`config.mk`:
```
export PLATFORM = ihp-sg13g2
export DESIGN_NAME = matrix_scan_ctrl
export DESIGN_NICKNAME = d
export VERILOG_FILES = /design/src/rtl/matrix_scan_ctrl.sv
export SDC_FILE = /design/constraint.sdc
export NUM_CORES = 1
export LEC_CHECK = 0
export BUFFER_PORTS_ARGS = -buffer_cell sg13g2_buf_2
export CELL_PAD_IN_SITES_DETAIL_PLACEMENT = 1
export CELL_PAD_IN_SITES_GLOBAL_PLACEMENT = 2
export CORE_ASPECT_RATIO = 1.75
export CORE_MARGIN = 25
export CORE_UTILIZATION = 28
export DETAILED_ROUTE_END_ITERATION = 10
export PLACE_DENSITY = 0.59
export SYNTH_ARGS = -nofsm -noshare
export SYNTH_HDL_FRONTEND = slang
export SYNTH_SLANG_ARGS = --single-unit
```
`constraint.sdc`:
```
create_clock -name clk -period 4.65 [get_ports clk]
set_clock_uncertainty 0.15 [all_clocks]
set_input_delay 0.93 -clock clk [delete_from_list [all_inputs] [get_ports clk]]
set_output_delay 0.93 -clock clk [all_outputs]
set_load 0.02 [all_outputs]
```
`src/rtl/matrix_scan_ctrl.sv`:
```
// Row/column scan controller for a 5x7 LED matrix. Shows a scrollable 5-column
// window into a double-buffered message store, in the display mode set by the switches.
module matrix_scan_ctrl #(
  parameter int SCAN_DIV      = 1000,
  parameter int BLANK_CYC     = 2,
  parameter int SCROLL_FRAMES = 50,
  parameter int MSG_LEN       = 16,
  parameter int ADDR_W        = $clog2(MSG_LEN)
) (
  input  logic              clk,
  input  logic              rst_n,
  input  logic              ala1,
  input  logic              ala2,
  input  logic              msg_we,
  input  logic [ADDR_W-1:0] msg_addr,
  input  logic [6:0]        msg_data,
  output logic [6:0]        row,
  output logic [4:0]        col,
  output logic              frame_tick,
  output logic [ADDR_W-1:0] scroll_pos
);

  localparam int PRESC_W = (SCAN_DIV > 1) ? $clog2(SCAN_DIV) : 1;
  localparam int FCNT_W  = (SCROLL_FRAMES > 1) ? $clog2(SCROLL_FRAMES) : 1;
  localparam logic [PRESC_W-1:0] PRESC_LAST = PRESC_W'(SCAN_DIV - 1);
  localparam logic [PRESC_W-1:0] BLANK_END  = PRESC_W'(BLANK_CYC);
  localparam logic [FCNT_W-1:0]  FCNT_LAST  = FCNT_W'(SCROLL_FRAMES - 1);
  localparam logic [ADDR_W-1:0]  POS_LAST   = ADDR_W'(MSG_LEN - 1);
  localparam logic [ADDR_W:0]    MSG_LEN_X  = (ADDR_W+1)'(MSG_LEN);

  typedef enum logic [1:0] {
    MODE_BLANK  = 2'b00,
    MODE_LEFT   = 2'b01,
    MODE_RIGHT  = 2'b10,
    MODE_STATIC = 2'b11
  } mode_t;

  mode_t mode, mode_n;
  logic [1:0] sync1, sync2, samp;

  logic [PRESC_W-1:0] presc, presc_n;
  logic [2:0]         row_idx, row_idx_n;
  logic [FCNT_W-1:0]  fcnt, fcnt_n;
  logic [ADDR_W-1:0]  scroll_n;
  logic               dirty, dirty_n;
  logic [MSG_LEN-1:0][6:0] shadow, active, active_n;

  logic              tick, boundary, wr_ok;
  logic [ADDR_W:0]   win_idx;
  logic [6:0]        row_n;
  logic [4:0]        col_n;

  assign tick     = (presc == PRESC_LAST);
  assign boundary = tick && (row_idx == 3'd6);
  assign wr_ok    = msg_we && ({1'b0, msg_addr} < MSG_LEN_X);

  // Mode state register; switch samples are only taken at frame boundaries.
  always_ff @(posedge clk or negedge rst_n) begin
    if (!rst_n) begin
      sync1 <= '0;
      sync2 <= '0;
      samp  <= '0;
      mode  <= MODE_BLANK;
    end else begin
      sync1 <= {ala2, ala1};
      sync2 <= sync1;
      if (boundary)
        samp <= sync2;
      mode <= mode_n;
    end
  end

  always_comb begin
    presc_n   = tick ? '0 : presc + 1'b1;
    row_idx_n = row_idx;
    if (tick)
      row_idx_n = (row_idx == 3'd6) ? 3'd0 : row_idx + 3'd1;
    mode_n    = mode;
    fcnt_n    = fcnt;
    scroll_n  = scroll_pos;
    dirty_n   = dirty;
    active_n  = active;
    if (boundary && (sync2 == samp))
      mode_n = mode_t'(sync2);
    // Buffer swap, mode change and scroll step all land on the same boundary.
    if (boundary) begin
      if (dirty) begin
        active_n = shadow;
        dirty_n  = 1'b0;
      end
      if (mode_n == MODE_STATIC) begin
        scroll_n = '0;
        fcnt_n   = '0;
      end else if (mode_n != mode) begin
        fcnt_n = '0;
      end else if (mode == MODE_LEFT || mode == MODE_RIGHT) begin
        if (fcnt == FCNT_LAST) begin
          fcnt_n = '0;
          if (mode == MODE_LEFT)
            scroll_n = (scroll_pos == POS_LAST) ? '0 : scroll_pos + 1'b1;
          else
            scroll_n = (scroll_pos == '0) ? POS_LAST : scroll_pos - 1'b1;
        end else begin
          fcnt_n = fcnt + 1'b1;
        end
      end
    end
    if (wr_ok)
      dirty_n = 1'b1;
  end

  always_comb begin
    row_n   = '0;
    col_n   = '0;
    win_idx = '0;
    if (mode_n != MODE_BLANK) begin
      if (presc_n >= BLANK_END)
        row_n = 7'b0000001 << row_idx_n;
      for (int k = 0; k < 5; k++) begin
        win_idx = {1'b0, scroll_n} + (ADDR_W+1)'(k);
        if (win_idx >= MSG_LEN_X)
          win_idx = win_idx - MSG_LEN_X;
        col_n[k] = active_n[win_idx[ADDR_W-1:0]][row_idx_n];
      end
    end
  end

  always_ff @(posedge clk or negedge rst_n) begin
    if (!rst_n) begin
      presc      <= '0;
      row_idx    <= '0;
      fcnt       <= '0;
      scroll_pos <= '0;
      dirty      <= 1'b0;
      active     <= '0;
      row        <= '0;
      col        <= '0;
      frame_tick <= 1'b0;
    end else begin
      presc      <= presc_n;
      row_idx    <= row_idx_n;
      fcnt       <= fcnt_n;
      scroll_pos <= scroll_n;
      dirty      <= dirty_n;
      active     <= active_n;
      row        <= row_n;
      col        <= col_n;
      frame_tick <= boundary;
    end
  end

  always_ff @(posedge clk or negedge rst_n) begin
    if (!rst_n)
      shadow <= '0;
    else if (wr_ok)
      shadow[msg_addr] <= msg_data;
  end

endmodule

```
# Word-level counts from Yosys, hierarchy flattened
# Cells that the tools add are included.
[totals]
inputBits = 16
mem_bits_ro = 0
latchBits = 0
ramBits = 0
out_inout_bits = 17
n_memories = 0
word_cells = 147
reg_bits = 269
[classes]
n_reduce_logical = 9
shifts = 1
addsub = 14
n_bitwise = 0
n_mul = 0
order_cmp = 14
eq_ne = 9
div_mod_pow = 0
mux = 56
[ops]
columns = ["op", "count"]
rows = [
  ["$mux 112", 2],
  ["$bmux 7 s4", 5],
  ["$bwmux 112", 1],
  ["$mux 4", 18],
  ["$mux 7", 8],
  ["$lt 4x5->1 const B", 6],
  ["$demux 7 s4", 1],
  ["$mux 6", 4],
  ["$sub 4x1->4 const B", 6],
  ["$ge 5x5->1 const B", 4],
  ["$bmux 1 s3", 5],
  ["$add 10x1->10 const B", 1],
  ["$add 4x2->5 const B", 2],
  ["$eq 10x10->1 const B", 1],
  ["$ge 10x2->1 const B", 1],
  ["$mux 10", 1],
  ["$mux 1", 7],
  ["$shl 1x3->7 const A", 1],
  ["$add 6x1->6 const B", 1],
  ["$eq 6x6->1 const B", 1],
  ["$mux 3", 2],
  ["$add 4x1->5 const B", 1],
  ["$add 4x3->5 const B", 1],
  ["$ge 4x5->1 const B", 1],
  ["other kinds (18)", 22],
]

# Depth between registers and ports, before layout
# Gate-level depths: netlist of run 1.
[depth]
ltp_word = 17
mapped_depth = 20

# Worst setup path before layout of run 1
# OpenSTA, ideal clock, no wires.
[synth_timing]
kind = "reg-to-reg"
from = "reg sync2[1]"
to = "reg col[1]"
period_less_slack_ps = 2451
path_stages_with_launch = 20
t_arrival_ps = 2166
slack_ps = 2199
required_time_ps = 4365
path_cell_list = "dfrbpq_1 buf_4 xor2_1 a221oi_1 buf_4 or3_1 buf_1 or4_1 buf_4 and3_2 buf_16 inv_16 nand2_2 xnor2_1 buf_8 mux2_1 mux4_1 and2_1 nor4_2 a221oi_1"
[synth_between]
elab_chain_len = 16
word_cells_on_any_way = 19
classes_between = "2 x add/sub; 1 x order compare; 3 x eq/ne; 11 x mux; 2 x reduce/logical"
[synth_lines]
columns = ["element", "line_no", "rtl"]
rows = [
  ["start, declared", "39", "logic [1:0] sync1, sync2, samp;"],
  ["start signal, assigned", "66", "sync2 <= sync1;"],
  ["$eq 2x2->1", "83", "if (boundary && (sync2 == samp))"],
  ["$logic_and 1x1->1", "83", ""],
  ["$mux 2 (*)", "83", ""],
  ["$ne 2x2->1", "94", "end else if (mode_n != mode) begin"],
  ["$mux 4", "94", ""],
  ["$mux 4", "91", "if (mode_n == MODE_STATIC) begin"],
  ["$mux 4", "86", "if (boundary) begin"],
  ["$add 4x1->5", "120", "win_idx = {1'b0, scroll_n} + (ADDR_W+1)'(k);"],
  ["$sub 4x1->4 / $ge 5x5->1 (equally long branches)", "122, 121", ""],
  ["$mux 4", "121", "if (win_idx >= MSG_LEN_X)"],
  ["$mux 4", "116", "if (mode_n != MODE_BLANK) begin"],
  ["$bmux 7 s4", "123", "col_n[k] = active_n[win_idx[ADDR_W-1:0]][row_idx_n];"],
  ["$mux 7 (not written as such)", "123", ""],
  ["$bmux 1 s3", "123", ""],
  ["$mux 1 (not written as such)", "123", ""],
  ["$mux 5 (*)", "116", ""],
  ["net col_n[1]", "51", "logic [4:0] col_n;"],
  ["end signal, assigned", "147", "col <= col_n;"],
  ["end, declared", "18", "output logic [4:0] col,"],
]
# The timed path passes the listed nets; every way through them passes the cells marked *. The select of a mux whose other input is x is not followed.
# A chain may end at the register's enable or synchronous reset.

# Worst setup path after layout of run 1
[layout_timing]
from = "reg presc[0]"
to = "reg col[4]"
[layout_between]
elab_chain_len = 17
word_cells_on_any_way = 22
classes_between = "2 x add/sub; 1 x order compare; 3 x eq/ne; 13 x mux; 3 x reduce/logical"
[layout_lines]
columns = ["element", "line_no", "rtl"]
rows = [
  ["start, declared", "41", "logic [PRESC_W-1:0] presc, presc_n;"],
  ["start signal, assigned", "140", "presc <= presc_n;"],
  ["$eq 10x10->1 (*)", "53", "assign tick = (presc == PRESC_LAST);"],
  ["$logic_and 1x1->1", "54", "assign boundary = tick && (row_idx == 3'd6);"],
  ["$logic_and 1x1->1", "83", ""],
  ["$mux 2", "83", ""],
  ["$ne 2x2->1", "94", ""],
  ["$mux 4", "94", ""],
  ["$mux 4", "91", ""],
  ["$mux 4", "86", ""],
  ["(+2 left out)", "--", ""],
  ["$mux 4", "121", ""],
  ["$mux 4", "116", ""],
  ["$bmux 7 s4", "123", ""],
  ["$mux 7 (not written as such)", "123", ""],
  ["$bmux 1 s3", "123", ""],
  ["$mux 1 (not written as such)", "123", ""],
  ["$mux 5 (*)", "116", ""],
  ["net col_n[4]", "51", ""],
]
# Marks and branches as above.

==> qor.txt, run 1 <==
PortBufs: 32
Worst-Skew Late Latency: 0.29 ns
CP required: 4.63 ns
WP data arrival: 3.80 ns
VDD IR max: 0.00476 V
total grt overflow: 0
clock root buffer: buf_16
power density over cell area: 188 mW/mm²
Yosys warning total: 1
RSZ-0062 raised after global routing: no
Netlist cell types: 40
total track usage: 8.23%
tap cells: 0
postcts setup bufs: 0
Fmax: 262 MHz
top-count cell post-synth: mux2_1
Hold Crit Class: flip-flop to flip-flop
Reg2Reg Setup Slack: 0.83 ns
Setup crit start kind: flip-flop
CTS H-tree lvls: 3
nets@finish: 1,784
clock-pin slew on the worst setup and hold paths: 0.03 ns
post-cts repair resize count: 0
buffers from clock root to sink, at most: 3
Worst slew margin: 60.2%
number of synthesized register bits: 269
final WL: 92,100 µm
FP Rows: 115
Pre-antenna DRT Iters: 5
ANT cells: 0
max-fanout violation count: 0
Worst Tran Pin Value: 0.999 ns
register area: 0.0132 mm²
routed len/inst: 51.9 µm
first-pass GRT wire length: 129,000 µm
final number of setup-violating endpoints: 0
# clock sinks: 269
crit path capture: col[4]
Die X: 299 µm
Post-DP Area: 0.0298 mm²
Max-cap violations: 0
area occupied by multi-input gates: 0.0147 mm²
Initial Utilization: 28.2%
IO Count: 33
Routed Antenna Nets: 0
top cells by count, synth: mux2_1 (307), dfrbpq_1 (269), nand3_1 (137), o21ai_1 (134), buf_1 (132)
DP HPWL: 74,700 µm
die height: 486 µm
post-synth top area share: 43.2%
register area share after synthesis: 43.2%
CTS tree: built
terminus of the critical flop-to-flop path: col[4]
post-synth top area cell: dfrbpq_1
Min Clock Period, post-route: 3.82 ns
Primary FF master, synth: dfrbpq_1
status: finished, final reports clean
gpl congestion: 0.522
vias: 13,900
TNS Setup: 0 ns
Die Area: 0.146 mm²
average size of a mapped cell: 17.6 µm²
Hold Fails Final Rpt: 0
initial drt markers: 1,158
Final Cycle Share: 82.1%
fill count: 7,563
Area growth syn-to-layout: 5.10%
vias in the first global route: 14,100
DRC Markers: 0
Post-CTS Hold Buffers: 0
Synth Net Count: 1,752
top cells by area, synth: dfrbpq_1 (43%), mux2_1 (18%), nand3_1 (4.1%)
reg2reg path depth: 15
antenna violations before repair: 0
P_leak: 4790 nW
Num CTS Buffers: 43
critical path fanouts, max: 8
Core Footprint: 0.108 mm²
pins over their slew limit: 0
layout cell share with drive strength beyond 1: 5.75%
Syn Inst Count: 1,736
mapped cell area: 0.0305 mm²
CP Launch Point: presc[0]
Vias/cell: 7.85
Non-Filler Cell Area, Final: 0.0320 mm²
worst setup path category: flip-flop to flip-flop
largest net degree at the start of global routing: 9
CP endpoint kind: flip-flop
reg2reg start: presc[0]
## where the power goes
group / internal, mW / total [mW] / switching [mW]
Clock: 1.55 / 2.32 / 0.768
Sequential: 3.41 / 3.51 / 0.0968
Combinational: 0.115 / 0.199 / 0.0837
Total: 5.07 / 6.03 / 0.949
## critical path: stages (launching register included)
cell	delay, ns
dfrbpq_1	0.24
and3_1	0.23
nand4_1	0.47
buf_1	0.21
nor2_1	0.26
a21o_1	0.19
nand2_1	0.21
buf_1	0.21
inv_2	0.13
buf_1	0.26
buf_1	0.24
mux2_1	0.20
nand2_1	0.04
o21ai_1	0.07
a221oi_1	0.36
a221oi_1	0.19
## worst min-delay path by stage
stage	end	from	slack, ns	cells after the start
final	sync2[1]	sync1[1]	0.04	0
after global routing	sync2[0]	sync1[0]	0.04	0
after CTS	sync2[0]	sync1[0]	0.04	0
after detailed placement	sync2[0]	sync1[0]	0.03	0
after global placement	sync2[0]	sync1[0]	0.04	0
after floorplan	sync2[0]	sync1[0]	0.03	0
## layer usage
layer	up-vias	wire length, µm	global-route usage [%]
Metal5	-	33	0
Metal4	3	5570	0.742
Metal3	501	33000	10.3
Metal2	6980	53500	23.3
Metal1	6426	-	-
## cells by family (layout without fill, tap and decap cells)
family,count (synthesis),count (layout),synth area share (%)
DFF,269,269,43.2
AOI/OAI and AO/OA,288,288,9.63
buffers and inverters,270,307,8.67
and+or+nand+nor,555,555,16.0
xor gates and xnor gates,22,22,1.05
muxes,332,332,21.4
## through the flow
stage | power, mW | utilization [%] | hold WS [ns] | std cells | setup slack [ns]
floorplan | 3.62 | - | 0.0336 | 1736 | 2.20
global placement | 3.73 | 27.6 | 0.0371 | 1723 | 0.939
detailed placement | 3.74 | 27.6 | 0.0348 | 1723 | 0.846
CTS | 6.04 | 29.6 | 0.0373 | 1773 | 0.825
global route | 6.16 | 29.6 | 0.0387 | 1773 | 0.539
finish | 6.03 | 29.6 | 0.0404 | 1773 | 0.830
## cell type report
| cell class | count | share of cell area [%] |
|---|---|---|
| clock buffers | 50 | 7.01 |
| inverters | 18 | 0.419 |
| multi-input cells | 1197 | 45.8 |
| flip-flops and latches | 269 | 41.2 |
| repair buffers | 239 | 5.67 |
## sequential cells by signal (all words and copies together), names as in the netlist
register / cells
sync1: 2
frame_tick: 1
mode: 2
shadow: 112
samp: 2
sync2: 2
active: 112
scroll_pos: 4
row_idx: 3
col: 5
presc: 10
fcnt: 6
dirty: 1
row: 7
## cells in the final DEF (no fill, tap or decap), types with 25 or more instances in the layout
master and instances:
nand3_1 137, buf_2 40, a221oi_1 40, dfrbpq_1 269, nor3_1 31, o21ai_1 134, nand2b_1 28, mux2_1 307
nor2_1 129, nand2_1 99, buf_16 49, a21oi_1 73, mux4_1 25, buf_1 198
Note: power is estimated with default switching activity, not from simulation.
==> run 2: changes to the inputs <==
--- a/config.mk
+++ b/config.mk
@@ -12,7 +12,7 @@
 export CORE_MARGIN = 25
 export CORE_UTILIZATION = 28
 export DETAILED_ROUTE_END_ITERATION = 10
-export PLACE_DENSITY = 0.59
+export PLACE_DENSITY = 0.61
 export SYNTH_ARGS = -nofsm -noshare
 export SYNTH_HDL_FRONTEND = slang
 export SYNTH_SLANG_ARGS = --single-unit
==> constraint.sdc (replaced) <==
create_clock -name clk -period 3.3 [get_ports clk]
set_clock_uncertainty 0.15 [all_clocks]
set_input_delay 0.66 -clock clk [delete_from_list [all_inputs] [get_ports clk]]
set_output_delay 0.66 -clock clk [all_outputs]
set_load 0.02 [all_outputs]
==> run 2 against run 1 <==
Global-route usage about the same. Worst hold slack better by 0.0028 ns. Die area unchanged. Largest power group unchanged. Maximum frequency increased by 23%. Sequential power grew 40%. Count of clock-buffer cells in the layout unchanged. Non-clock buffer count is 64 higher. First-iteration DRC count decreased by 0.95%. Combinational power grew 42%. Routed wire length shrank 0.41%.
==> qor.txt, run 2 (same netlist as run 1, synthesis figures left out) <==
Worst-Skew Late Latency: 0.28 ns (was 0.29 ns)
Final Cycle Share: 94.4% (was 82.1%)
ANT cells: 0 (unchanged)
most frequent cells in the layout: mux2_1 (307), dfrbpq_1 (269), buf_1 (214) (was mux2_1 (307), dfrbpq_1 (269), buf_1 (198))
die height: 486 µm (unchanged)
CP endpoint kind: flip-flop (unchanged)
# clock sinks: 269 (unchanged)
Fmax: 321 MHz (was 262 MHz)
Largest delay share family, worst path: compound AO/OA/AOI/OAI gates (was simple AND/OR/NAND/NOR gates)
P_leak: 4740 nW (was 4790 nW)
final WL: 91,700 µm (was 92,100 µm)
status: finished, final reports clean (unchanged)
Hold Fails Final Rpt: 0 (unchanged)
vias in the first global route: 14,300 (was 14,100)
antenna violations before repair: 0 (unchanged)
buffers from clock root to sink, at most: 3 (unchanged)
pins over their slew limit: 0 (unchanged)
Setup crit start kind: flip-flop (unchanged)
Hold Crit Class: flip-flop to flip-flop (unchanged)
FP Rows: 115 (unchanged)
layout cell share with drive strength beyond 1: 8.66% (was 5.75%)
final number of setup-violating endpoints: 0 (unchanged)
total grt overflow: 0 (unchanged)
DRC Markers: 0 (unchanged)
worst setup path category: flip-flop to flip-flop (unchanged)
RSZ-0062 raised after global routing: no (unchanged)
CTS tree: built (unchanged)
Die X: 299 µm (unchanged)
total track usage: 8.23% (about the same)
WP data arrival: 3.10 ns (was 3.80 ns)
Worst Tran Pin Value: 0.783 ns (was 0.999 ns)
Max-cap violations: 0 (unchanged)
routed len/inst: 49.9 µm (was 51.9 µm)
total power: 8.47 mW (was 6.03 mW)
Post-DP Area: 0.0304 mm² (was 0.0298 mm²)
largest registers: active (112), shadow (112), presc (10) (unchanged)
slowest stage delay, CP: 0.25 ns (was 0.47 ns)
tap cells: 0 (unchanged)
Crit path buffers/inverters: 4 (was 5)
CP required: 3.29 ns (was 4.63 ns)
slowest CP cell: dfrbpq_1 (was nand4_1)
Non-Filler Cell Area, Final: 0.0328 mm² (was 0.0320 mm²)
clock root buffer: buf_16 (unchanged)
Vias/cell: 7.74 (was 7.85)
Min Clock Period, post-route: 3.11 ns (was 3.82 ns)
Die Area: 0.146 mm² (unchanged)
most common cell after layout, fill and taps aside: mux2_1 (unchanged)
Post-CTS Hold Buffers: 0 (unchanged)
vias: 14,200 (was 13,900)
power density over cell area: 258 mW/mm² (was 188 mW/mm²)
clock-pin slew on the worst setup and hold paths: 0.03 ns (about the same)
max-fanout violation count: 0 (unchanged)
CTS H-tree lvls: 3 (unchanged)
initial drt markers: 1,147 (was 1,158)
Initial Utilization: 28.2% (unchanged)
Core Footprint: 0.108 mm² (unchanged)
Num CTS Buffers: 43 (unchanged)
PortBufs: 32 (unchanged)
TNS Setup: 0 ns (unchanged)
critical path fanouts, max: 8 (unchanged)
first-pass GRT wire length: 129,000 µm (about the same)
Worst slew margin: 68.8% (was 60.2%)
Pre-antenna DRT Iters: 4 (was 5)
Area growth syn-to-layout: 7.64% (was 5.10%)
IO Count: 33 (unchanged)
ordered list of cells on the worst path: xnor2_1 -> a221oi_1 -> buf_2 -> nand3b_1 -> buf_1 -> buf_2 -> buf_1 -> a221oi_1 -> o21ai_1 -> nand3_1 -> mux2_1 -> nor2_1 -> nor4_1 -> or4_1 -> a21oi_1 -> a221oi_1 (was and3_1 -> nand4_1 -> buf_1 -> nor2_1 -> a21o_1 -> nand2_1 -> buf_1 -> inv_2 -> buf_1 -> buf_1 -> mux2_1 -> nand2_1 -> o21ai_1 -> a221oi_1 -> a221oi_1)
Crit path top cell by count: a221oi_1 (was buf_1)
Routed Antenna Nets: 0 (unchanged)
nets@finish: 1,848 (was 1,784)
largest net degree at the start of global routing: 9 (unchanged)
gpl congestion: 0.523 (was 0.522)
DP HPWL: 73,700 µm (was 74,700 µm)
VDD IR max: 0.0223 V (was 0.00476 V)
-- run 2: repair_timing --
item / CTS / global route
resized for setup: 0 / 16
setup buffers: 0 / 12
endpoints found under the hold margin: 0 / 0
setup endpoints to repair: 0 / 4
-- run 2: metrics by stage --
stage,setup slack (ns),cells,utilization (%),hold slack [ns]
2_1_floorplan,0.849,1736,-,0.0336
3_3_place_gp,0.0110,1775,28.1,0.0370
3_5_place_dp,0.0473,1775,28.1,0.0380
4_1_cts,0.0561,1825,30.2,0.0451
5_1_grt,0.00985,1837,30.3,0.0525
6_report,0.186,1837,30.3,0.0432
-- run 2: final cells by class --
class | count | area [µm²]
Clock buffer | 50 | 2250
Fill cell | 7576 | 75300
Inverter | 18 | 134
Multi-Input combinational cell | 1197 | 14700
Sequential cell | 269 | 13200
Timing Repair Buffer | 303 | 2540
-- run 2: worst paths after layout --
path,to,start,depth (start not counted),slack (ns)
worst min-delay path,sync2[1],sync1[1],0,0.04
worst max register to register,col[0],sync2[0],16,0.19
min in group asynchronous,active[66],rst_n,1,0.55
worst max-delay path,col[0],sync2[0],16,0.19
max in group asynchronous,shadow[71],rst_n,5,1.61
worst min register to register,sync2[1],sync1[1],0,0.04
-- run 2: power by group --
group	switching [mW]	internal (mW)
clock	1.07	2.18
sequential	0.125	4.81
combinational	0.120	0.163
total	1.32	7.15
-- run 2: per-layer routing --
layer	wire length (µm)	GRT usage [%]	vias to the layer above
Metal2	53700	23.4	7118
Metal3	31900	9.99	513
Metal1	-	-	6574
Metal4	6140	0.964	13
Metal5	48	0	-
